===== src/rtl/emif_csr_pkg.sv =====
//------------------------------------------------------------------------------
// Module   : emif_csr_pkg
// Purpose  : Shared types and constants for the EMIF CSR / channel-reset
//            block: DFH layout, register offsets, feature identity and the
//            per-channel reset FSM state encoding.
// Revision : 1.0 - initial release
//------------------------------------------------------------------------------
`default_nettype none

package emif_csr_pkg;

  // Device Feature Header layout, MSB first
  typedef struct packed {
    logic [3:0]  feature_type;
    logic [7:0]  rsvd_hi;
    logic [3:0]  minor_rev;
    logic [6:0]  rsvd_lo;
    logic        eol;
    logic [23:0] next_offset;
    logic [3:0]  major_ver;
    logic [11:0] feature_id;
  } t_dfh;

  // Register byte offsets (64-bit aligned)
  localparam logic [7:0] c_addr_dfh     = 8'h00;
  localparam logic [7:0] c_addr_status  = 8'h08;
  localparam logic [7:0] c_addr_cap     = 8'h10;
  localparam logic [7:0] c_addr_control = 8'h18;

  // Feature identity
  localparam logic [11:0] c_feature_id   = 12'h009;
  localparam logic [3:0]  c_feature_type = 4'h3;
  localparam logic [3:0]  c_major_ver    = 4'h1;

  // Per-channel reset sequencer states
  typedef enum logic [1:0] {
    ST_IDLE     = 2'd0,
    ST_RST      = 2'd1,
    ST_WAIT_CAL = 2'd2
  } t_ch_state;

  // Assemble the DFH word from the two configurable fields
  function automatic logic [63:0] dfh_pack(input logic eol, input logic [23:0] next_offset);
    t_dfh d;
    d.feature_type = c_feature_type;
    d.rsvd_hi      = 8'h0;
    d.minor_rev    = 4'h0;
    d.rsvd_lo      = 7'h0;
    d.eol          = eol;
    d.next_offset  = next_offset;
    d.major_ver    = c_major_ver;
    d.feature_id   = c_feature_id;
    return d;
  endfunction

endpackage

`default_nettype wire


===== src/rtl/emif_ch_rst_fsm.sv =====
//------------------------------------------------------------------------------
// Module   : emif_ch_rst_fsm
// Purpose  : One EMIF channel reset sequencer: drives a fixed-length active-low
//            reset pulse, then waits for calibration to pass or fail.
//            Optional calibration timeout: EMIF_CSR_CAL_TIMEOUT_EN.
// Revision : 1.0 - initial release
//------------------------------------------------------------------------------
`default_nettype none

module emif_ch_rst_fsm
  import emif_csr_pkg::*;
#(
  parameter int          RST_PULSE_CYCLES   = 16,
  parameter logic [31:0] CAL_TIMEOUT_CYCLES = 32'd1_000_000
) (
  input  logic clk,
  input  logic rst_n,
  input  logic start,        // accepted only while idle
  input  logic cal_success,  // already synchronised
  input  logic cal_fail,     // already synchronised
  output logic ch_rst_n,
  output logic busy,
  output logic timeout       // single-cycle pulse on calibration timeout
);

  localparam int              c_pw         = $clog2(RST_PULSE_CYCLES);
  localparam logic [c_pw-1:0] c_pulse_last = c_pw'(RST_PULSE_CYCLES - 1);

  t_ch_state       r_state;
  t_ch_state       w_state_next;
  logic            r_out_en;     // holds the channel reset low until the first edge out of reset
  logic [c_pw-1:0] r_pulse_cnt;
  logic            w_pulse_done;
  logic            w_cal_done;
  logic            w_to_hit;

  assign w_pulse_done = (r_pulse_cnt == c_pulse_last);
  assign w_cal_done   = cal_success | cal_fail;

  // State register and reset-release flag
  always_ff @(posedge clk or negedge rst_n) begin
    if (!rst_n) begin
      r_state  <= ST_IDLE;
      r_out_en <= 1'b0;
    end else begin
      r_state  <= w_state_next;
      r_out_en <= 1'b1;
    end
  end

  // Pulse-length counter, counts only while the reset pulse is active
  always_ff @(posedge clk or negedge rst_n) begin
    if (!rst_n) begin
      r_pulse_cnt <= '0;
    end else if (r_state == ST_RST) begin
      r_pulse_cnt <= r_pulse_cnt + c_pw'(1);
    end else begin
      r_pulse_cnt <= '0;
    end
  end

`ifdef EMIF_CSR_CAL_TIMEOUT_EN
  logic [31:0] r_to_cnt;

  // Calibration wait counter, restarts on every entry to WAIT_CAL
  always_ff @(posedge clk or negedge rst_n) begin
    if (!rst_n) begin
      r_to_cnt <= '0;
    end else if (r_state == ST_WAIT_CAL) begin
      r_to_cnt <= r_to_cnt + 32'd1;
    end else begin
      r_to_cnt <= '0;
    end
  end

  // A calibration result in the final cycle still wins over the timeout
  assign w_to_hit = (r_state == ST_WAIT_CAL) && !w_cal_done &&
                    (r_to_cnt == CAL_TIMEOUT_CYCLES - 32'd1);
`else
  logic w_unused_to;
  assign w_unused_to = ^CAL_TIMEOUT_CYCLES;
  assign w_to_hit    = 1'b0;
`endif

  // Next-state logic
  always_comb begin
    w_state_next = r_state;
    case (r_state)
      ST_IDLE:     if (start)                 w_state_next = ST_RST;
      ST_RST:      if (w_pulse_done)          w_state_next = ST_WAIT_CAL;
      ST_WAIT_CAL: if (w_cal_done || w_to_hit) w_state_next = ST_IDLE;
      default:                                w_state_next = ST_IDLE;
    endcase
  end

  // Outputs decoded from the current state
  always_comb begin
    ch_rst_n = r_out_en && (r_state != ST_RST);
    busy     = (r_state != ST_IDLE);
    timeout  = w_to_hit;
  end

endmodule

`default_nettype wire


===== src/rtl/emif_csr_mc.sv =====
//------------------------------------------------------------------------------
// Module   : emif_csr_mc
// Purpose  : CSR block for a multi-channel EMIF: DFH / STATUS / CAPABILITY /
//            CONTROL registers, calibration-status synchronisers and one reset
//            sequencer per channel.
//            Optional calibration timeout: EMIF_CSR_CAL_TIMEOUT_EN.
// Revision : 1.0 - initial release
//------------------------------------------------------------------------------
`default_nettype none

module emif_csr_mc
  import emif_csr_pkg::*;
#(
  parameter int          NUM_CH             = 2,
  parameter logic [7:0]  CH_PRESENT         = 8'h03,
  parameter int          RST_PULSE_CYCLES   = 16,
  parameter logic [31:0] CAL_TIMEOUT_CYCLES = 32'd1_000_000,
  parameter logic [23:0] DFH_NEXT_OFFSET    = 24'h00B000,
  parameter logic        DFH_EOL            = 1'b0
) (
  input  logic              clk,
  input  logic              rst_n,
  input  logic              csr_write,
  input  logic              csr_read,
  input  logic [7:0]        csr_addr,
  input  logic [63:0]       csr_wdata,
  output logic [63:0]       csr_rdata,
  output logic              csr_rvalid,
  input  logic [NUM_CH-1:0] cal_success_i,
  input  logic [NUM_CH-1:0] cal_fail_i,
  output logic [NUM_CH-1:0] mem_ch_rst_n
);

  localparam logic [NUM_CH-1:0] c_present = CH_PRESENT[NUM_CH-1:0];
  localparam logic [63:0]       c_dfh     = dfh_pack(DFH_EOL, DFH_NEXT_OFFSET);
  localparam logic [63:0]       c_cap     = {24'h0, 8'(NUM_CH), 24'h0, 8'(c_present)};

  logic [NUM_CH-1:0] r_succ_meta, r_succ_sync;
  logic [NUM_CH-1:0] r_fail_meta, r_fail_sync;
  logic [NUM_CH-1:0] w_start;
  logic [NUM_CH-1:0] w_busy;
  logic [NUM_CH-1:0] w_to_pulse;
  logic [NUM_CH-1:0] w_sticky;
  logic [7:0]        w_addr_al;
  logic              w_ctrl_wr;
  logic [63:0]       w_status;
  logic [63:0]       w_rd_mux;
  logic [63:0]       r_rdata;
  logic              r_rvalid;
  logic              w_unused_bits;

  assign w_addr_al     = {csr_addr[7:3], 3'b000};
  assign w_ctrl_wr     = csr_write && (w_addr_al == c_addr_control);
  assign w_unused_bits = ^{csr_addr[2:0], csr_wdata};

  // Two-flop synchronisers for the asynchronous calibration levels
  always_ff @(posedge clk or negedge rst_n) begin
    if (!rst_n) begin
      r_succ_meta <= '0;
      r_succ_sync <= '0;
      r_fail_meta <= '0;
      r_fail_sync <= '0;
    end else begin
      r_succ_meta <= cal_success_i;
      r_succ_sync <= r_succ_meta;
      r_fail_meta <= cal_fail_i;
      r_fail_sync <= r_fail_meta;
    end
  end

  generate
    for (genvar i = 0; i < NUM_CH; i++) begin : g_ch
      // Absent channels never see a start request
      assign w_start[i] = w_ctrl_wr && csr_wdata[i] && c_present[i];

      emif_ch_rst_fsm #(
        .RST_PULSE_CYCLES   (RST_PULSE_CYCLES),
        .CAL_TIMEOUT_CYCLES (CAL_TIMEOUT_CYCLES)
      ) u_fsm (
        .clk         (clk),
        .rst_n       (rst_n),
        .start       (w_start[i]),
        .cal_success (r_succ_sync[i]),
        .cal_fail    (r_fail_sync[i]),
        .ch_rst_n    (mem_ch_rst_n[i]),
        .busy        (w_busy[i]),
        .timeout     (w_to_pulse[i])
      );
    end
  endgenerate

`ifdef EMIF_CSR_CAL_TIMEOUT_EN
  logic [NUM_CH-1:0] r_sticky;
  logic              w_clr;

  assign w_clr = w_ctrl_wr && csr_wdata[63];

  // Sticky timeout flags; a new timeout beats a simultaneous clear
  always_ff @(posedge clk or negedge rst_n) begin
    if (!rst_n) begin
      r_sticky <= '0;
    end else begin
      r_sticky <= w_to_pulse | (r_sticky & ~{NUM_CH{w_clr}});
    end
  end

  assign w_sticky = r_sticky;
`else
  logic w_unused_to;
  assign w_unused_to = ^w_to_pulse;
  assign w_sticky    = '0;
`endif

  assign w_status = {32'h0, 8'(w_sticky), 8'(w_busy), 8'(r_fail_sync), 8'(r_succ_sync)};

  // Read decode on pre-write state
  always_comb begin
    w_rd_mux = 64'h0;
    case (w_addr_al)
      c_addr_dfh:    w_rd_mux = c_dfh;
      c_addr_status: w_rd_mux = w_status;
      c_addr_cap:    w_rd_mux = c_cap;
      default:       w_rd_mux = 64'h0;
    endcase
  end

  // Registered read response; data holds until the next read
  always_ff @(posedge clk or negedge rst_n) begin
    if (!rst_n) begin
      r_rvalid <= 1'b0;
      r_rdata  <= 64'h0;
    end else begin
      r_rvalid <= csr_read;
      if (csr_read) begin
        r_rdata <= w_rd_mux;
      end
    end
  end

  assign csr_rdata  = r_rdata;
  assign csr_rvalid = r_rvalid;

endmodule

`default_nettype wire


===== config.mk =====
export PLATFORM = ihp-sg13g2
export DESIGN_NAME = emif_csr_mc
export DESIGN_NICKNAME = d
export VERILOG_FILES = /design/src/rtl/emif_csr_pkg.sv /design/src/rtl/emif_ch_rst_fsm.sv /design/src/rtl/emif_csr_mc.sv
export SDC_FILE = /design/constraint.sdc
export NUM_CORES = 1
export LEC_CHECK = 0
export BUFFER_PORTS_ARGS = -buffer_cell sg13g2_buf_4
export CAP_MARGIN = 5
export CORE_ASPECT_RATIO = 0.9
export CORE_UTILIZATION = 40
export CTS_CLUSTER_DIAMETER = 150
export CTS_CLUSTER_SIZE = 8
export DETAILED_ROUTE_END_ITERATION = 10
export PLACE_DENSITY_LB_ADDON = 0.15
export SLEW_MARGIN = 20
export SYNTH_ARGS = -nofsm -noshare
export SYNTH_HDL_FRONTEND = slang
export SYNTH_HIERARCHICAL = 1
export SYNTH_SLANG_ARGS = --single-unit

===== constraint.sdc =====
create_clock -name clk -period 1.05 [get_ports clk]
set_input_delay 0.1575 -clock clk [delete_from_list [all_inputs] [get_ports clk]]
set_output_delay 0.1575 -clock clk [all_outputs]
set_load 0.03 [all_outputs]

===== ihp-sg13g2_excerpts/config.mk =====
# From ihp-sg13g2/config.mk (excerpt)
# The design's config.mk overrides what is set with ?=.
export DONT_USE_CELLS += \
sg13g2_lgcp_1 \
sg13g2_sighold \
sg13g2_slgcp_1 \
sg13g2_dfrbp_2
export MIN_ROUTING_LAYER    ?= Metal2
export MAX_ROUTING_LAYER    ?= Metal5

===== ihp-sg13g2_excerpts/tech.lef =====
# From ihp-sg13g2/lef/sg13g2_tech.lef (excerpt)
LAYER Metal2
  TYPE ROUTING ;
  DIRECTION VERTICAL ;
  PITCH 0.48 ;
  WIDTH 0.20 ;
END Metal2
LAYER Metal3
  TYPE ROUTING ;
  DIRECTION HORIZONTAL ;
  PITCH 0.42 ;
  WIDTH 0.20 ;
END Metal3
LAYER Metal4
  TYPE ROUTING ;
  DIRECTION VERTICAL ;
  PITCH 0.48 ;
  WIDTH 0.20 ;
END Metal4
LAYER Metal5
  TYPE ROUTING ;
  DIRECTION HORIZONTAL ;
  PITCH 0.42 ;
  WIDTH 0.20 ;
END Metal5
# From ihp-sg13g2/lef/sg13g2_stdcell.lef (excerpt)
SITE CoreSite
  CLASS CORE ;
  SIZE 0.48 BY 3.78 ;
END CoreSite

===== ihp-sg13g2_excerpts/setRC.tcl =====
# From ihp-sg13g2/setRC.tcl (excerpt)
# Resistance in kohm and capacitance in pF, per um of wire. Final timing uses extracted values instead.
set_layer_rc -layer Metal2 -resistance 2.53519E-03 -capacitance 1.69121E-04
set_layer_rc -layer Metal3 -resistance 1.54329E-03 -capacitance 1.82832E-04
set_layer_rc -layer Metal4 -resistance 6.31424E-04 -capacitance 1.66454E-04
set_layer_rc -layer Metal5 -resistance 6.84051E-04 -capacitance 8.57431E-05
set_wire_rc -signal -resistance 2.07259E-03 -capacitance 1.73072E-04
set_wire_rc -clock -resistance 2.48603E-03 -capacitance 1.44812E-04

===== ihp-sg13g2_excerpts/cells.lib =====
/* An excerpt, not the whole library; the values are those that the flow read. Cells: for some kinds
   of gate, the type with the most instances after synthesis of the first run. Some cells of the
   worst setup path after synthesis of the first run are included. Delay tables are given for some
   arcs of that path, cut to the rows and columns near its slews and loads. Of an arc's conditions,
   only those that set its delay on the path are kept. The other tables are samples, cut to their
   first index points. Everything else is left out. */
/* ihp-sg13g2/lib/sg13g2_stdcell_typ_1p20V_25C.lib */
library (sg13g2_stdcell_typ_1p20V_25C) {
  delay_model : table_lookup;
  capacitive_load_unit (1,pf);
  leakage_power_unit : "1pW";
  time_unit : "1ns";
  voltage_unit : "1V";
  nom_temperature : 25;
  nom_voltage : 1.2;
  operating_conditions (sg13g2_stdcell_typ_1p20V_25C) {
    process : 1;
    temperature : 25;
    voltage : 1.2;
  }
  power_lut_template (POWER_7x7ds1) {
    variable_1 : input_transition_time;
    variable_2 : total_output_net_capacitance;
  }
  lu_table_template (TIMING_DELAY_7x7ds1) {
    variable_1 : input_net_transition;
    variable_2 : total_output_net_capacitance;
  }
  power_lut_template (passive_POWER_7x1ds1) {
    variable_1 : input_transition_time;
  }
  cell (sg13g2_a21oi_1) {
    area : 9.072;
    pin (Y) {
      direction : "output";
      function : "!((A1*A2)+B1)";
      timing () {
        related_pin : "B1";
        timing_sense : negative_unate;
        timing_type : combinational;
        when : "(A1 * !A2)";
        cell_rise (TIMING_DELAY_7x7ds1) {
          index_1 ("0.0186, 0.0966");
          index_2 ("0.001, 0.0234, 0.039");
          values ( \
            "0.0442518, 0.177882, 0.26846", \
            "0.0714742, 0.213119, 0.303945" \
          );
        }
      }
    }
    pin (A1) {
      direction : "input";
      capacitance : 0.00301392;
    }
    pin (A2) {
      direction : "input";
      capacitance : 0.00304949;
    }
    pin (B1) {
      direction : "input";
      capacitance : 0.00287829;
    }
  }
  cell (sg13g2_and4_1) {
    area : 14.5152;
    pin (X) {
      direction : "output";
      function : "(A*B*C*D)";
      timing () {
        related_pin : "D";
        timing_sense : positive_unate;
        timing_type : combinational;
        cell_rise (TIMING_DELAY_7x7ds1) {
          index_1 ("0.0186, 0.0966, 0.174, 0.3294");
          index_2 ("0.001, 0.0234, 0.039");
          values ( \
            "0.139669, 0.222515, 0.268042", \
            "0.167619, 0.250848, 0.296248", \
            "0.188147, 0.272422, 0.317811", \
            "0.219707, 0.306693, 0.352879" \
          );
        }
      }
    }
    pin (A) {
      direction : "input";
      capacitance : 0.00236977;
    }
    pin (B) {
      direction : "input";
      capacitance : 0.00249579;
    }
    pin (C) {
      direction : "input";
      capacitance : 0.00249119;
    }
    pin (D) {
      direction : "input";
      capacitance : 0.00249915;
    }
  }
  cell (sg13g2_buf_1) {
    area : 7.2576;
    cell_leakage_power : 110.317;
    pin (X) {
      direction : "output";
      function : "A";
      internal_power () {
        related_pin : "A";
        rise_power (POWER_7x7ds1) {
          index_1 ("0.0186, 0.0966");
          index_2 ("0.001, 0.0234, 0.039");
          values ( \
            "0.00571442, 0.00612442, 0.00611389", \
            "0.00544305, 0.00577911, 0.00585591" \
          );
        }
      }
    }
    pin (A) {
      direction : "input";
      capacitance : 0.00226339;
    }
  }
  cell (sg13g2_dfrbpq_1) {
    area : 48.9888;
    cell_leakage_power : 510.516;
    pin (Q) {
      direction : "output";
      function : "IQ";
    }
    pin (CLK) {
      direction : "input";
      capacitance : 0.00276968;
      internal_power () {
        rise_power (passive_POWER_7x1ds1) {
          index_1 ("0.0186, 0.0966");
          values ( \
            "0.0110468, 0.0106605" \
          );
        }
      }
    }
    pin (D) {
      direction : "input";
      capacitance : 0.00141962;
    }
    pin (RESET_B) {
      direction : "input";
      capacitance : 0.00508666;
    }
    ff (IQ,IQN) {
      clear : "RESET_B'";
      clocked_on : "CLK";
      next_state : "D";
    }
  }
  cell (sg13g2_nor2_1) {
    area : 7.2576;
    cell_leakage_power : 82.9235;
    pin (Y) {
      direction : "output";
      function : "!(A+B)";
    }
    pin (A) {
      direction : "input";
      capacitance : 0.00304068;
    }
    pin (B) {
      direction : "input";
      capacitance : 0.00291906;
    }
  }
  cell (sg13g2_nor3_2) {
    area : 16.3296;
    pin (Y) {
      direction : "output";
      function : "!(A+B+C)";
      timing () {
        related_pin : "A";
        timing_sense : negative_unate;
        timing_type : combinational;
        cell_rise (TIMING_DELAY_7x7ds1) {
          index_1 ("0.0186, 0.0966, 0.174");
          index_2 ("0.001, 0.0468");
          values ( \
            "0.0698204, 0.274513", \
            "0.0948904, 0.301871", \
            "0.109775, 0.323608" \
          );
        }
      }
    }
    pin (A) {
      direction : "input";
      capacitance : 0.00575969;
    }
    pin (B) {
      direction : "input";
      capacitance : 0.0057518;
    }
    pin (C) {
      direction : "input";
      capacitance : 0.00557185;
    }
  }
  cell (sg13g2_o21ai_1) {
    area : 9.072;
    cell_leakage_power : 126.64;
    pin (Y) {
      direction : "output";
      function : "!((A1+A2)*B1)";
      timing () {
        related_pin : "A2";
        timing_sense : negative_unate;
        timing_type : combinational;
        cell_fall (TIMING_DELAY_7x7ds1) {
          index_1 ("0.0186, 0.0966, 0.174");
          index_2 ("0.001, 0.0234");
          values ( \
            "0.0393224, 0.133673", \
            "0.0625656, 0.168741", \
            "0.0752713, 0.197652" \
          );
        }
      }
    }
    pin (A1) {
      direction : "input";
      capacitance : 0.00337155;
    }
    pin (A2) {
      direction : "input";
      capacitance : 0.0033406;
    }
    pin (B1) {
      direction : "input";
      capacitance : 0.00320963;
    }
  }
}

* Yosys cells after proc, flatten, opt, wreduce, memory -nomap -nowiden
Index checks and enable logic that the tools add are counted. W data, S select, Z words.
Cells by class: $add $sub $neg 2, eq/ne operators 17, reductions and logical operators 12, bitwise operators 2, mux-type cells 11
Operator list (count):
- $pmux W62 S3 | 1
- $ne A2 B1 Y1 const B | 8
- $mux W2 | 6
- $pmux W2 S3 | 2
- $eq A5 B2 Y1 const B | 2
- $add A4 B1 Y4 const B | 2
- $eq A4 B4 Y1 const B | 2
- $logic_not A8 Y1 | 1
- $mux W4 | 2
- $reduce_and A3 Y1 | 2
- $eq A5 B1 Y1 const B | 1
- $logic_and A1 B1 Y1 | 5
- $eq A2 B1 Y1 const B | 2
- $eq A2 B2 Y1 const B | 2
- $logic_not A2 Y1 | 2
- $reduce_bool A2 Y1 | 2
- $or A1 B1 Y1 | 2
Word-level totals: input bits 80, register bits after elaboration 86, logic and storage cells 55

* Longest topological paths before layout
Gate-level depths: netlist of the first run.
depth in word-level cells 5, gate-level depth with buffers 5, gate-level depth less buffers 5

* Hierarchy
The synthesis of the first run kept the hierarchy.
Modules (own cells, without submodules):
- emif_csr_mc | area an instance 1553.1 um^2, times used 1, cells each 107, seq. area each 832.8 um^2
- emif_ch_rst_fsm | area an instance 553.4 um^2, times used 2, cells each 29, seq. area each 342.9 um^2

* Least setup slack after synthesis of the first run
OpenSTA, ideal clock, no wires.
path type input to register, start point input port csr_addr[7], end point register g_ch[0].u_fsm.r_state[0], buffers on the path 0, path slack 239 ps, data required time 927 ps, data arrival time 688 ps, library setup time 123 ps, stages 5, cells stage by stage nor3_2 > and4_1 > and2_1 > o21ai_1 > a21oi_1
Between the ends: cells in the longest elaborated chain, start to end 5
RTL lines:
- from (decl) | line emif_csr_mc.sv:25 | input logic [7:0] csr_addr,
- $eq A5 B2 Y1 | line emif_csr_mc.sv:53 | assign w_ctrl_wr = csr_write && (w_addr_al == c_addr_control);
- $logic_and A1 B1 Y1 | line emif_csr_mc.sv:53
- $logic_and A1 B1 Y1 | line emif_csr_mc.sv:74 | assign w_start[i] = w_ctrl_wr && csr_wdata[i] && c_present[i];
- named net w_start[0] | line emif_csr_mc.sv:40 | logic [NUM_CH-1:0] w_start;
- $ne A2 B1 Y1 (no line)
- $reduce_and A3 Y1 (no line)
- to (signal assigned) | line emif_ch_rst_fsm.sv:46 | r_state <= w_state_next;
- to (decl) | line emif_ch_rst_fsm.sv:29 | t_ch_state r_state;
The timed path passes the listed nets, and every way through them passes these cells. A chain may end at the register's enable or synchronous reset.

* Worst setup path after layout of the first run
start point register g_ch[1].u_fsm.r_state[0], end point output port mem_ch_rst_n[1]
Between the ends: cells in the longest elaborated chain, start to end 2
RTL lines:
- from (decl) | line emif_ch_rst_fsm.sv:29
- from (signal assigned) | line emif_ch_rst_fsm.sv:46
- $ne A2 B1 Y1 | line emif_ch_rst_fsm.sv:98 | ch_rst_n = r_out_en && (r_state != ST_RST);
- $logic_and A1 B1 Y1 | line emif_ch_rst_fsm.sv:98
- to (decl) | line emif_csr_mc.sv:31 | output logic [NUM_CH-1:0] mem_ch_rst_n
Every way passes these cells.

* Cells and area after synthesis of the first run, for the excerpt's cell types
Cells by type:
- buf_1 | count 59, area 428.2 um^2
- dfrbpq_1 | count 31, area 1518.7 um^2
- nor2_1 | count 9, area 65.3 um^2
- o21ai_1 | count 7, area 63.5 um^2
- and4_1 | count 3, area 43.5 um^2
- a21oi_1 | count 3, area 27.2 um^2
- nor3_2 | count 1, area 16.3 um^2
- other types (15) | count 52, area 497.1 um^2
- total | count 165, area 2659.9 um^2

* Worst setup path after synthesis of the first run, arc by arc
OpenSTA, ideal clock, no wires.
Start of the path: path type input to register, arrival at the input port 0.1575 ns
Arc by arc:
- nor3_2 | arc A to Y, transitions fall to rise, slew at the input 0.0000 ns, fanout 6, load capacitance 0.0178 pF, cell delay 0.1385 ns
- and4_1 | arc D to X, transitions rise to rise, slew at the input 0.1445 ns, fanout 2, load capacitance 0.0052 pF, cell delay 0.1960 ns
- and2_1 | arc B to X, transitions rise to rise, slew at the input 0.0480 ns, fanout 1, load capacitance 0.0035 pF, cell delay 0.0903 ns
- o21ai_1 | arc A2 to Y, transitions rise to fall, slew at the input 0.0291 ns, fanout 1, load capacitance 0.0028 pF, cell delay 0.0502 ns
- a21oi_1 | arc B1 to Y, transitions fall to rise, slew at the input 0.0432 ns, fanout 1, load capacitance 0.0014 pF, cell delay 0.0553 ns
End of the path: data arrival time 0.6878 ns, data required time 0.9268 ns, path slack 0.2390 ns

==> summary.md, run 1 <==
| Metric | Value |
|---|---|
| Status | `finished clean` |
| Max Freq | `between 1000 and 1500 MHz` |
| Commonest non-fill, non-tap cell in the layout | `tielo` |
| Tcrit/Tclk final | `between 80% and 90%` |
| Initial antenna violation count | `0` |
| CTS buffer count | `9` |
| CTS root buffer | `buf_4` |
| Die height | `around 110 µm` |
| Die area | `0.0135 mm²` |
| Vias in the first global route | `between 900 and 1000` |
| Final WL | `between 4000 and 5000 µm` |
| Slew @ Worst Pin | `roughly 0.21 ns` |
| DRT Pass-1 Iters | `3` |
| Total negative slack | `0 ns` |
| Setup CP Type | `register to primary output` |
| Initial DRC count | `19` |
| Clk slew on worst S/H paths | `approximately 0.04 ns` |
| NumNets Final | `between 200 and 300` |
| Placed cell areas | `~0.003 mm²` |
| Worst vdd ir | `about 14000 µV` |
| Num rows | `19` |
| Setup Buffers After CTS | `0` |
| CP startpoint kind | `register` |
| DRC | `0` |
| Final setup violation count | `0` |
| Fin worst setup slack | `between 0.1 and 0.15 ns` |
| Fill count | `approximately 350` |
| Core area | `~0.006 mm²` |
| Worst Hold Margin | `~0.030 ns` |
| GP Congestion | `0.519` |
| Post-Place Worst Slack | `~0.18 ns` |
| CTS tree | `built` |
| Post-cts sizing count | `0` |
| Clock latency on the worst-skew pair | `0.21 ns` |
| Rel. slew slack | `between 90% and 100%` |
| Placed cells | `192` |
| Largest net degree at the start of global routing | `9` |
| Die width | `approximately 120 µm` |
| GR Overflow Total | `0` |
| Power per Cell Area | `799 mW/mm²` |
| Max-fanout violation count | `0` |
| N_taps | `0` |
| Most frequent cells in the layout | `tielo, buf_4, dfrbpq_1, nor2_1, buf_1` |
| Leakage | `0.197 µW` |
| Port Buffer Count | `31` |
| Critical Path Sink Type | `primary output` |
| CTS Buffer Depth | `2` |
| WL per Instance | `23.3 µm` |
| Total GRT Usage | `about 4.9%` |
| Synthesized area per cell | `roughly 16 µm²` |
| Sink Count | `31` |
| First-pass GRT wire length | `just under 7000 µm` |
| Final Hold Fails | `0` |
| Post-layout min period | `about 0.92 ns` |
| Arrival time at the worst endpoint | `about 0.76 ns` |
| P&R area growth vs syn | `22.3%` |
| IO Count | `147` |
| Vias | `between 900 and 1000` |
| Clock skew | `about 0.00095 ns` |
| Htree depth | `3` |
| Synthesized cell area | `about 0.0026 mm²` |
| Critical Path Fanout Max | `6` |
| Starting Density | `a little over two fifths` |
| Non-Filler Instances | `between 200 and 250` |
| # hold bufs at CTS | `0` |
| ANT cells | `0` |
| Yosys warns | `5` |
| Routed vias/inst | `between 4 and 5` |
| Final Max Tran Viols | `0` |
| Final instance area | `0.00322 mm²` |
| Max-cap viol count | `0` |
| CP required | `0.89 ns` |
| HPWL after detailed placement | `~3900 µm` |
| Mapped Cells | `161` |
| Hold crit path type | `primary input to register` |
| Ratio of cells with drive above 1 in the final layout | `a little over a fifth` |
| RSZ-0062 raised after global routing | `false` |
| ANT nets after route | `0` |
-- area by class of cell --
cell class / count / area, µm² / area share (%)
clock buffers: 9 / 131 / 4.06
clock inverters: 1 / 5.44 / 0.169
inverters: 6 / 32.7 / 1.02
multi-input cells: 64 / 644 / 20.0
flip-flops and latches: 31 / 1520 / 47.2
tie cells: 52 / 377 / 11.7
repair buffers: 39 / 508 / 15.8
-- worst max-delay path, stage by stage, from the launching register on --
cell      delay, ns
dfrbpq_1       0.23
nand2b_2       0.12
and2_1         0.11
buf_4          0.09
-- where the power goes --
group	internal [µW]	switching [µW]
logic	90.4	201
clock network	315	252
registers	1670	41.0
total	2080	494
-- through the flow --
stage / total power [µW] / utilization (%)
after global placement: 2000 / 50.5
after CTS: 2590 / 52.7
after global routing: 2670 / 52.7
after detailed placement: 2010 / 50.5
final: 2570 / 52.7
after floorplan: 1950 / -
-- worst paths after layout --
path,startpoint,to,slack (ns),cells after the start
max,g_ch[1].u_fsm/r_state[0],mem_ch_rst_n[1],0.13,3
min,cal_fail_i[0],r_fail_meta[0],0.03,1
max reg2reg,g_ch[0].u_fsm/r_pulse_cnt[0],g_ch[0].u_fsm/r_state[1],0.41,3
min reg2reg,r_succ_meta[0],r_succ_sync[0],0.19,0
max in group asynchronous,rst_n,csr_rdata[0],0.62,2
min in group asynchronous,rst_n,g_ch[0].u_fsm/r_pulse_cnt[0],0.15,1
-- metal layers --
layer   vias to the layer above  GRT usage (%)  wire length (µm)
Metal1                      514              -                 -
Metal2                      394           13.1              2750
Metal3                        2           7.24              1960
Metal4                        0              0                 4
Metal5                        -              0                 0
-- state kept, by name, summed over array words and instances (netlist names) --
signal,count
csr_rdata,8
csr_rvalid,1
g_ch.u_fsm/r_out_en,2
g_ch.u_fsm/r_pulse_cnt,8
g_ch.u_fsm/r_state,4
r_fail_meta,2
r_fail_sync,2
r_succ_meta,2
r_succ_sync,2
Note: power is estimated with default switching activity, not from simulation.
==> inputs of run 2 (changes only) <==
--- a/config.mk
+++ b/config.mk
@@ -5,13 +5,14 @@
 export SDC_FILE = /design/constraint.sdc
 export NUM_CORES = 1
 export LEC_CHECK = 0
-export BUFFER_PORTS_ARGS = -buffer_cell sg13g2_buf_4
+export BUFFER_PORTS_ARGS = -buffer_cell sg13g2_buf_2
 export CAP_MARGIN = 5
 export CORE_ASPECT_RATIO = 0.9
 export CORE_UTILIZATION = 40
 export CTS_CLUSTER_DIAMETER = 150
 export CTS_CLUSTER_SIZE = 8
 export DETAILED_ROUTE_END_ITERATION = 10
+export GPL_ROUTABILITY_DRIVEN = 0
 export PLACE_DENSITY_LB_ADDON = 0.15
 export SLEW_MARGIN = 20
 export SYNTH_ARGS = -nofsm -noshare
==> run 2 against run 1 <==
  * Via count fell by 2.9%
  * Largest cell class unchanged
  * Highest routed layer unchanged
  * Utilization decreased by 3.0 points
  * Count of clock-buffer cells in the layout unchanged
  * Flip-flop and latch count unchanged
  * Sequential power about the same
==> summary.md, run 2 (synthesized netlist as in run 1, its figures left out) <==
| Metric | Value |
|---|---|
| Initial antenna violation count | `0 (unchanged)` |
| Hold Crit Start | `cal_fail_i[1]` |
| Reg2reg setup slack | `0.40 ns (about the same)` |
| Final setup violation count | `0 (unchanged)` |
| Placed cell areas | `0.00290 mm² (-5.9%)` |
| GR Overflow Total | `0 (unchanged)` |
| Sink Count | `31 (unchanged)` |
| RSZ-0062 raised after global routing | `false` |
| Critical Path Fanout Max | `6 (unchanged)` |
| Status | `finished clean` |
| P&R area growth vs syn | `15.4%` |
| WL Metal4 | `29 µm (+630%)` |
| # hold bufs at CTS | `0 (unchanged)` |
| Setup Buffers After CTS | `0 (unchanged)` |
| Fill count | `359 (+4.1%)` |
| Final instance area | `0.00304 mm² (-5.6%)` |
| Routed vias/inst | `4.42 (-1.9%)` |
| ANT cells | `0 (unchanged)` |
| DRT Metal2 WL | `2640 µm (-4.1%)` |
| Final core utilization | `49.7% (-3.0 points)` |
| Worst vdd ir | `7440 µV (-46%)` |
| IO Count | `147 (unchanged)` |
| Leakage | `0.203 µW (+3.1%)` |
| Setup CP Type | `register to primary output` |
| Final Hold Fails | `0 (unchanged)` |
| DRT Pass-1 Iters | `4 (+1)` |
| Num rows | `19 (unchanged)` |
| Clk slew on worst S/H paths | `0.04 ns (about the same)` |
| Htree depth | `3 (unchanged)` |
| Hold Path Cell Cnt | `1 (unchanged)` |
| ANT nets after route | `0 (unchanged)` |
| CTS root buffer | `buf_4` |
| Port Buffer Count | `31 (unchanged)` |
| Die height | `112 µm (unchanged)` |
| N_taps | `0 (unchanged)` |
| Reg-to-Reg End | `g_ch[0].u_fsm/r_state[1]` |
| Final Max Tran Viols | `0 (unchanged)` |
| Vias | `884 (-2.9%)` |
| Hold crit path type | `primary input to register` |
| Max-cap viol count | `0 (unchanged)` |
| Die area | `0.0135 mm² (unchanged)` |
| CP startpoint kind | `register` |
| CTS Buffer Depth | `2 (unchanged)` |
| Depth of the worst register-to-register path | `3 (unchanged)` |
| Critical Path Sink Type | `primary output` |
| HPWL after detailed placement | `3810 µm (-3.2%)` |
| Core area | `0.00610 mm² (unchanged)` |
| First-pass GRT wire length | `6680 µm (-3.3%)` |
| Starting Density | `43.1% (unchanged)` |
| Ratio of cells with drive above 1 in the final layout | `22.5% (+0.72 points)` |
| Die width | `120 µm (unchanged)` |
| Clock skew | `0.00252 ns (+0.00157 ns)` |
| Metal3 routed WL | `1890 µm (-3.5%)` |
| Commonest non-fill, non-tap cell in the layout | `tielo` |
| Post-cts sizing count | `0 (unchanged)` |
| Power per Cell Area | `837 mW/mm² (+4.8%)` |
| Tcrit/Tclk final | `88.3% (+1.2 points)` |
| Placed cells | `190 (-1.0%)` |
| Worst r2r src | `g_ch[0].u_fsm/r_pulse_cnt[0]` |
| DRC | `0 (unchanged)` |
| Post-layout min period | `0.928 ns (+0.0125 ns)` |
| Final WL | `4560 µm (-3.3%)` |
| Initial DRC count | `38 (+19)` |
| Max Freq | `1080 MHz (-1.3%)` |
| CTS tree | `built` |
| CP required | `0.89 ns (about the same)` |
| Total negative slack | `0 ns (unchanged)` |
| Most frequent cells in the layout | `tielo, buf_2, dfrbpq_1, nor2_1, buf_4` |
| Arrival time at the worst endpoint | `0.77 ns (about the same)` |
| Clock latency on the worst-skew pair | `0.21 ns (about the same)` |
| Largest net degree at the start of global routing | `9 (unchanged)` |
| CTS buffer count | `9 (unchanged)` |
| Worst Hold End | `r_fail_meta[1]` |
| Top routing layer in use | `Metal4` |
| Non-Filler Instances | `200 (-0.99%)` |
| Total GRT Usage | `4.81% (-0.099 points)` |
| Max-fanout violation count | `0 (unchanged)` |
| Vias in the first global route | `968 (-2.6%)` |
| NumNets Final | `281 (-0.71%)` |
| Worst Hold Margin | `0.0301 ns (-0.000374 ns)` |
| Slew @ Worst Pin | `0.218 ns (+0.00475 ns)` |
| WL per Instance | `22.8 µm (-2.3%)` |
| Rel. slew slack | `91.3% (-0.19 points)` |
## run 2: stage by stage
| stage | total power, µW | setup WS, ns |
|---|---|---|
| after global routing | 2640 | 0.0439 |
| after global placement | 1980 | 0.185 |
| after CTS | 2560 | 0.103 |
| after detailed placement | 1990 | 0.182 |
| after floorplan | 1950 | 0.239 |
| final | 2540 | 0.122 |
## run 2: worst max path at each step
| stage | from | to | slack [ns] | cells past startpoint |
|---|---|---|---|---|
| floorplan | csr_addr[7] | g_ch[0].u_fsm/r_state[0] | 0.24 | 5 |
| global placement | csr_addr[7] | csr_rdata[9] | 0.19 | 5 |
| detailed placement | csr_addr[7] | csr_rdata[8] | 0.18 | 5 |
| CTS | g_ch[1].u_fsm/r_state[0] | mem_ch_rst_n[1] | 0.10 | 3 |
| global route | g_ch[1].u_fsm/r_state[0] | mem_ch_rst_n[1] | 0.04 | 3 |
| finish | g_ch[0].u_fsm/r_state[0] | mem_ch_rst_n[0] | 0.12 | 3 |
## run 2: cell type report
cell class / count / area (µm²) / area share (%)
Clock buffer: 9 / 131 / 4.30
Clock inverter: 1 / 5.44 / 0.179
Inverter: 6 / 32.7 / 1.08
Multi-Input combinational cell: 64 / 644 / 21.2
Sequential cell: 31 / 1520 / 50.0
Tie cell: 52 / 377 / 12.4
Timing Repair Buffer: 37 / 327 / 10.8
## run 2: per-layer routing
metal,global-route usage [%],up-vias
Metal1,-,509
Metal2,12.9,366
Metal4,0,0
Metal5,0,-
Metal3,7.00,9
## run 2: power by group
group	total [µW]	switching [µW]	internal [µW]
Clock	564	249	315
Sequential	1710	40.3	1670
Combinational	267	197	69.3
Total	2540	487	2050
## run 2: critical path: stages, from the launching register on
cell and delay, ns:
dfrbpq_1 0.23, nand2b_2 0.12, and2_1 0.11, buf_2 0.11
==> inputs of run 3 (changes only) <==
--- a/config.mk
+++ b/config.mk
@@ -5,6 +5,7 @@
 export SDC_FILE = /design/constraint.sdc
 export NUM_CORES = 1
 export LEC_CHECK = 0
+export ABC_AREA = 1
 export BUFFER_PORTS_ARGS = -buffer_cell sg13g2_buf_2
 export CAP_MARGIN = 5
 export CORE_ASPECT_RATIO = 0.9
==> run 3 against run 2 <==
  * Setup slack better by 0.0086 ns
  * Sequential power hardly changed
  * Final area is 5.0% higher
  * Final cell count is 20% higher
  * First-iteration DRC count is 26% higher
  * Combinational power is 7.5% higher
  * Non-clock buffer count is 1 higher
==> summary.md, run 3 <==
| Metric | Value |
|---|---|
| HPWL after detailed placement | `3710 µm (-2.6%)` |
| Post-cts sizing count | `0 (unchanged)` |
| Arrival time at the worst endpoint | `0.76 ns (about the same)` |
| Final Max Tran Viols | `0 (unchanged)` |
| Slew @ Worst Pin | `0.224 ns (+0.00602 ns)` |
| Synthesized cell area | `0.00277 mm² (+5.3%)` |
| Starting Density | `42.0% (-1.2 points)` |
| Hold Path Cell Cnt | `1 (unchanged)` |
| Initial antenna violation count | `0 (unchanged)` |
| Total negative slack | `0 ns (unchanged)` |
| Max-fanout violation count | `0 (unchanged)` |
| Post-Place Worst Slack | `0.0821 ns (-0.0999 ns)` |
| Final Hold Fails | `0 (unchanged)` |
| Hold Crit Start | `cal_fail_i[0]` |
| Htree depth | `3 (unchanged)` |
| Vias | `1043 (+18%)` |
| Final setup violation count | `0 (unchanged)` |
| Clock share of power | `22.8% (+0.6 points)` |
| Reg-to-Reg End | `g_ch[0].u_fsm/r_state[0]` |
| Tcrit/Tclk final | `87.5% (-0.82 points)` |
| Status | `finished clean` |
| CP required | `0.89 ns (about the same)` |
| Die area | `0.0140 mm² (+3.7%)` |
| Setup Buffers After CTS | `0 (unchanged)` |
| Setup CP Type | `register to primary output` |
| First-pass GRT wire length | `6720 µm (+0.54%)` |
| GR Overflow Total | `0 (unchanged)` |
| Initial DRC count | `48 (+26%)` |
| ANT cells | `0 (unchanged)` |
| Sequential cell fraction of total power | `66.0% (-1.3 points)` |
| Mapped Cells | `198 (+23%)` |
| Worst Hold Margin | `0.0223 ns (-0.00780 ns)` |
| Port Buffer Count | `31 (unchanged)` |
| DRT Pass-1 Iters | `4 (unchanged)` |
| Reg2reg setup slack | `0.34 ns (-0.06 ns)` |
| P&R area growth vs syn | `15.1%` |
| CTS buffer count | `9 (unchanged)` |
| Vias in the first global route | `1086 (+12%)` |
| Ratio of cells with drive above 1 in the final layout | `19.2% (-3.3 points)` |
| Total GRT Usage | `4.54% (-0.27 points)` |
| NumNets Final | `320 (+14%)` |
| Worst r2r src | `g_ch[0].u_fsm/r_pulse_cnt[0]` |
| Depth of the worst register-to-register path | `3 (unchanged)` |
| # hold bufs at CTS | `0 (unchanged)` |
| Worst vdd ir | `12100 µV (+63%)` |
| Comb pwr share | `11.2% (+0.7 points)` |
| DRC | `0 (unchanged)` |
| CTS Buffer Depth | `2 (unchanged)` |
| Clk slew on worst S/H paths | `0.04 ns (about the same)` |
| Commonest non-fill, non-tap cell in the layout | `tielo` |
| IO Count | `147 (unchanged)` |
| Pint | `2050 µW (-0.37%)` |
| Max Freq | `1090 MHz (+0.94%)` |
| Fin worst setup slack | `0.131 ns (+0.00859 ns)` |
| Max-cap viol count | `0 (unchanged)` |
| Yosys warns | `5 (unchanged)` |
| N_taps | `0 (unchanged)` |
| Most frequent cells in the layout | `tielo, dfrbpq_1, buf_2, nand2_1, inv_1` |
| Power per Cell Area | `803 mW/mm² (-4.1%)` |
| ANT nets after route | `0 (unchanged)` |
| Die width | `123 µm (+1.9%)` |
| Num rows | `20 (+1)` |
| P_sw | `513 µW (+5.4%)` |
| Post-layout min period | `0.919 ns (-0.00859 ns)` |
| Sink Count | `31 (unchanged)` |
| Final WL | `4520 µm (-0.88%)` |
| Critical Path Fanout Max | `5 (-1)` |
| Die height | `114 µm (+1.8%)` |
| Leakage | `0.223 µW (+9.6%)` |
| CTS root buffer | `buf_4` |
| Clock skew | `0.00369 ns (+0.00117 ns)` |
| Worst Hold End | `r_fail_meta[0]` |
| Clock latency on the worst-skew pair | `0.22 ns (about the same)` |
| Largest net degree at the start of global routing | `9 (unchanged)` |
| WL per Instance | `18.9 µm (-17%)` |
| Crit-path cells | `inv_1, nor2_2, nor2b_1, buf_2` |
| RSZ-0062 raised after global routing | `false` |
| Max incr delay on CP | `0.18 ns (-0.05 ns)` |
| Critical Path Sink Type | `primary output` |
| Rel. slew slack | `91.1% (-0.24 points)` |
| CP startpoint kind | `register` |
| Synthesized area per cell | `14.0 µm² (-14%)` |
| Fill count | `412 (+15%)` |
| Sw frac | `20.0% (+0.89 points)` |
| Hold crit path type | `primary input to register` |
| Core area | `0.00660 mm² (+8.2%)` |
| CTS tree | `built` |
| Slowest CP cell | `dfrbpq_1` |
| Routed vias/inst | `4.36 (-1.3%)` |
## run 3: worst max path at each step
stage                                   startpoint                       end  slack (ns)  cells past startpoint
after floorplan                        csr_addr[5]  g_ch[0].u_fsm/r_state[1]        0.27                      7
after global placement                 csr_addr[5]  g_ch[1].u_fsm/r_state[1]        0.09                      9
after detailed placement               csr_addr[3]  g_ch[1].u_fsm/r_state[1]        0.08                     10
after CTS                 g_ch[1].u_fsm/r_state[0]           mem_ch_rst_n[1]        0.12                      4
after global routing      g_ch[1].u_fsm/r_state[0]           mem_ch_rst_n[1]        0.06                      4
final                     g_ch[1].u_fsm/r_state[0]           mem_ch_rst_n[1]        0.13                      4
## run 3: layout make-up
cell class                      instances  area [µm²]  area share, %
Inverter                               26         147           4.61
Sequential cell                        31        1520           47.6
Tie cell                               52         377           11.8
Timing Repair Buffer                   38         332           10.4
Clock buffer                            9         131           4.10
Multi-Input combinational cell         82         677           21.2
Clock inverter                          1        5.44          0.171
## run 3: through the flow
| stage | total power, µW | instances | cell area (µm²) | utilization, % |
|---|---|---|---|---|
| finish | 2560 | 239 | 3190 | 48.3 |
| global route | 2660 | 239 | 3190 | 48.3 |
| CTS | 2570 | 239 | 3190 | 48.3 |
| detailed placement | 1990 | 229 | 3050 | 46.2 |
| global placement | 1980 | 229 | 3050 | 46.2 |
| floorplan | 1950 | 247 | 3130 | - |
## run 3: critical path, delay by kind of cell (launching register included)
kind,cells,cell delay (ns)
AND/OR/NAND/NOR,2,0.19
flip-flops,1,0.18
buffers and inverters,2,0.18
## run 3: power by group through the flow
stage / Sequential (µW) / Combinational [µW] / Clock [µW]
final: 1690 / 287 / 583
after global routing: 1690 / 316 / 647
after CTS: 1690 / 282 / 600
after detailed placement: 1710 / 281 / 0
after global placement: 1710 / 278 / 0
after floorplan: 1710 / 237 / 0
## run 3: per-layer routing
layer	vias up	track usage [%]	routed length (µm)
Metal2	428	10.9	2260
Metal4	0	0	18
Metal3	8	7.77	2240
Metal5	-	0	0
Metal1	607	-	-
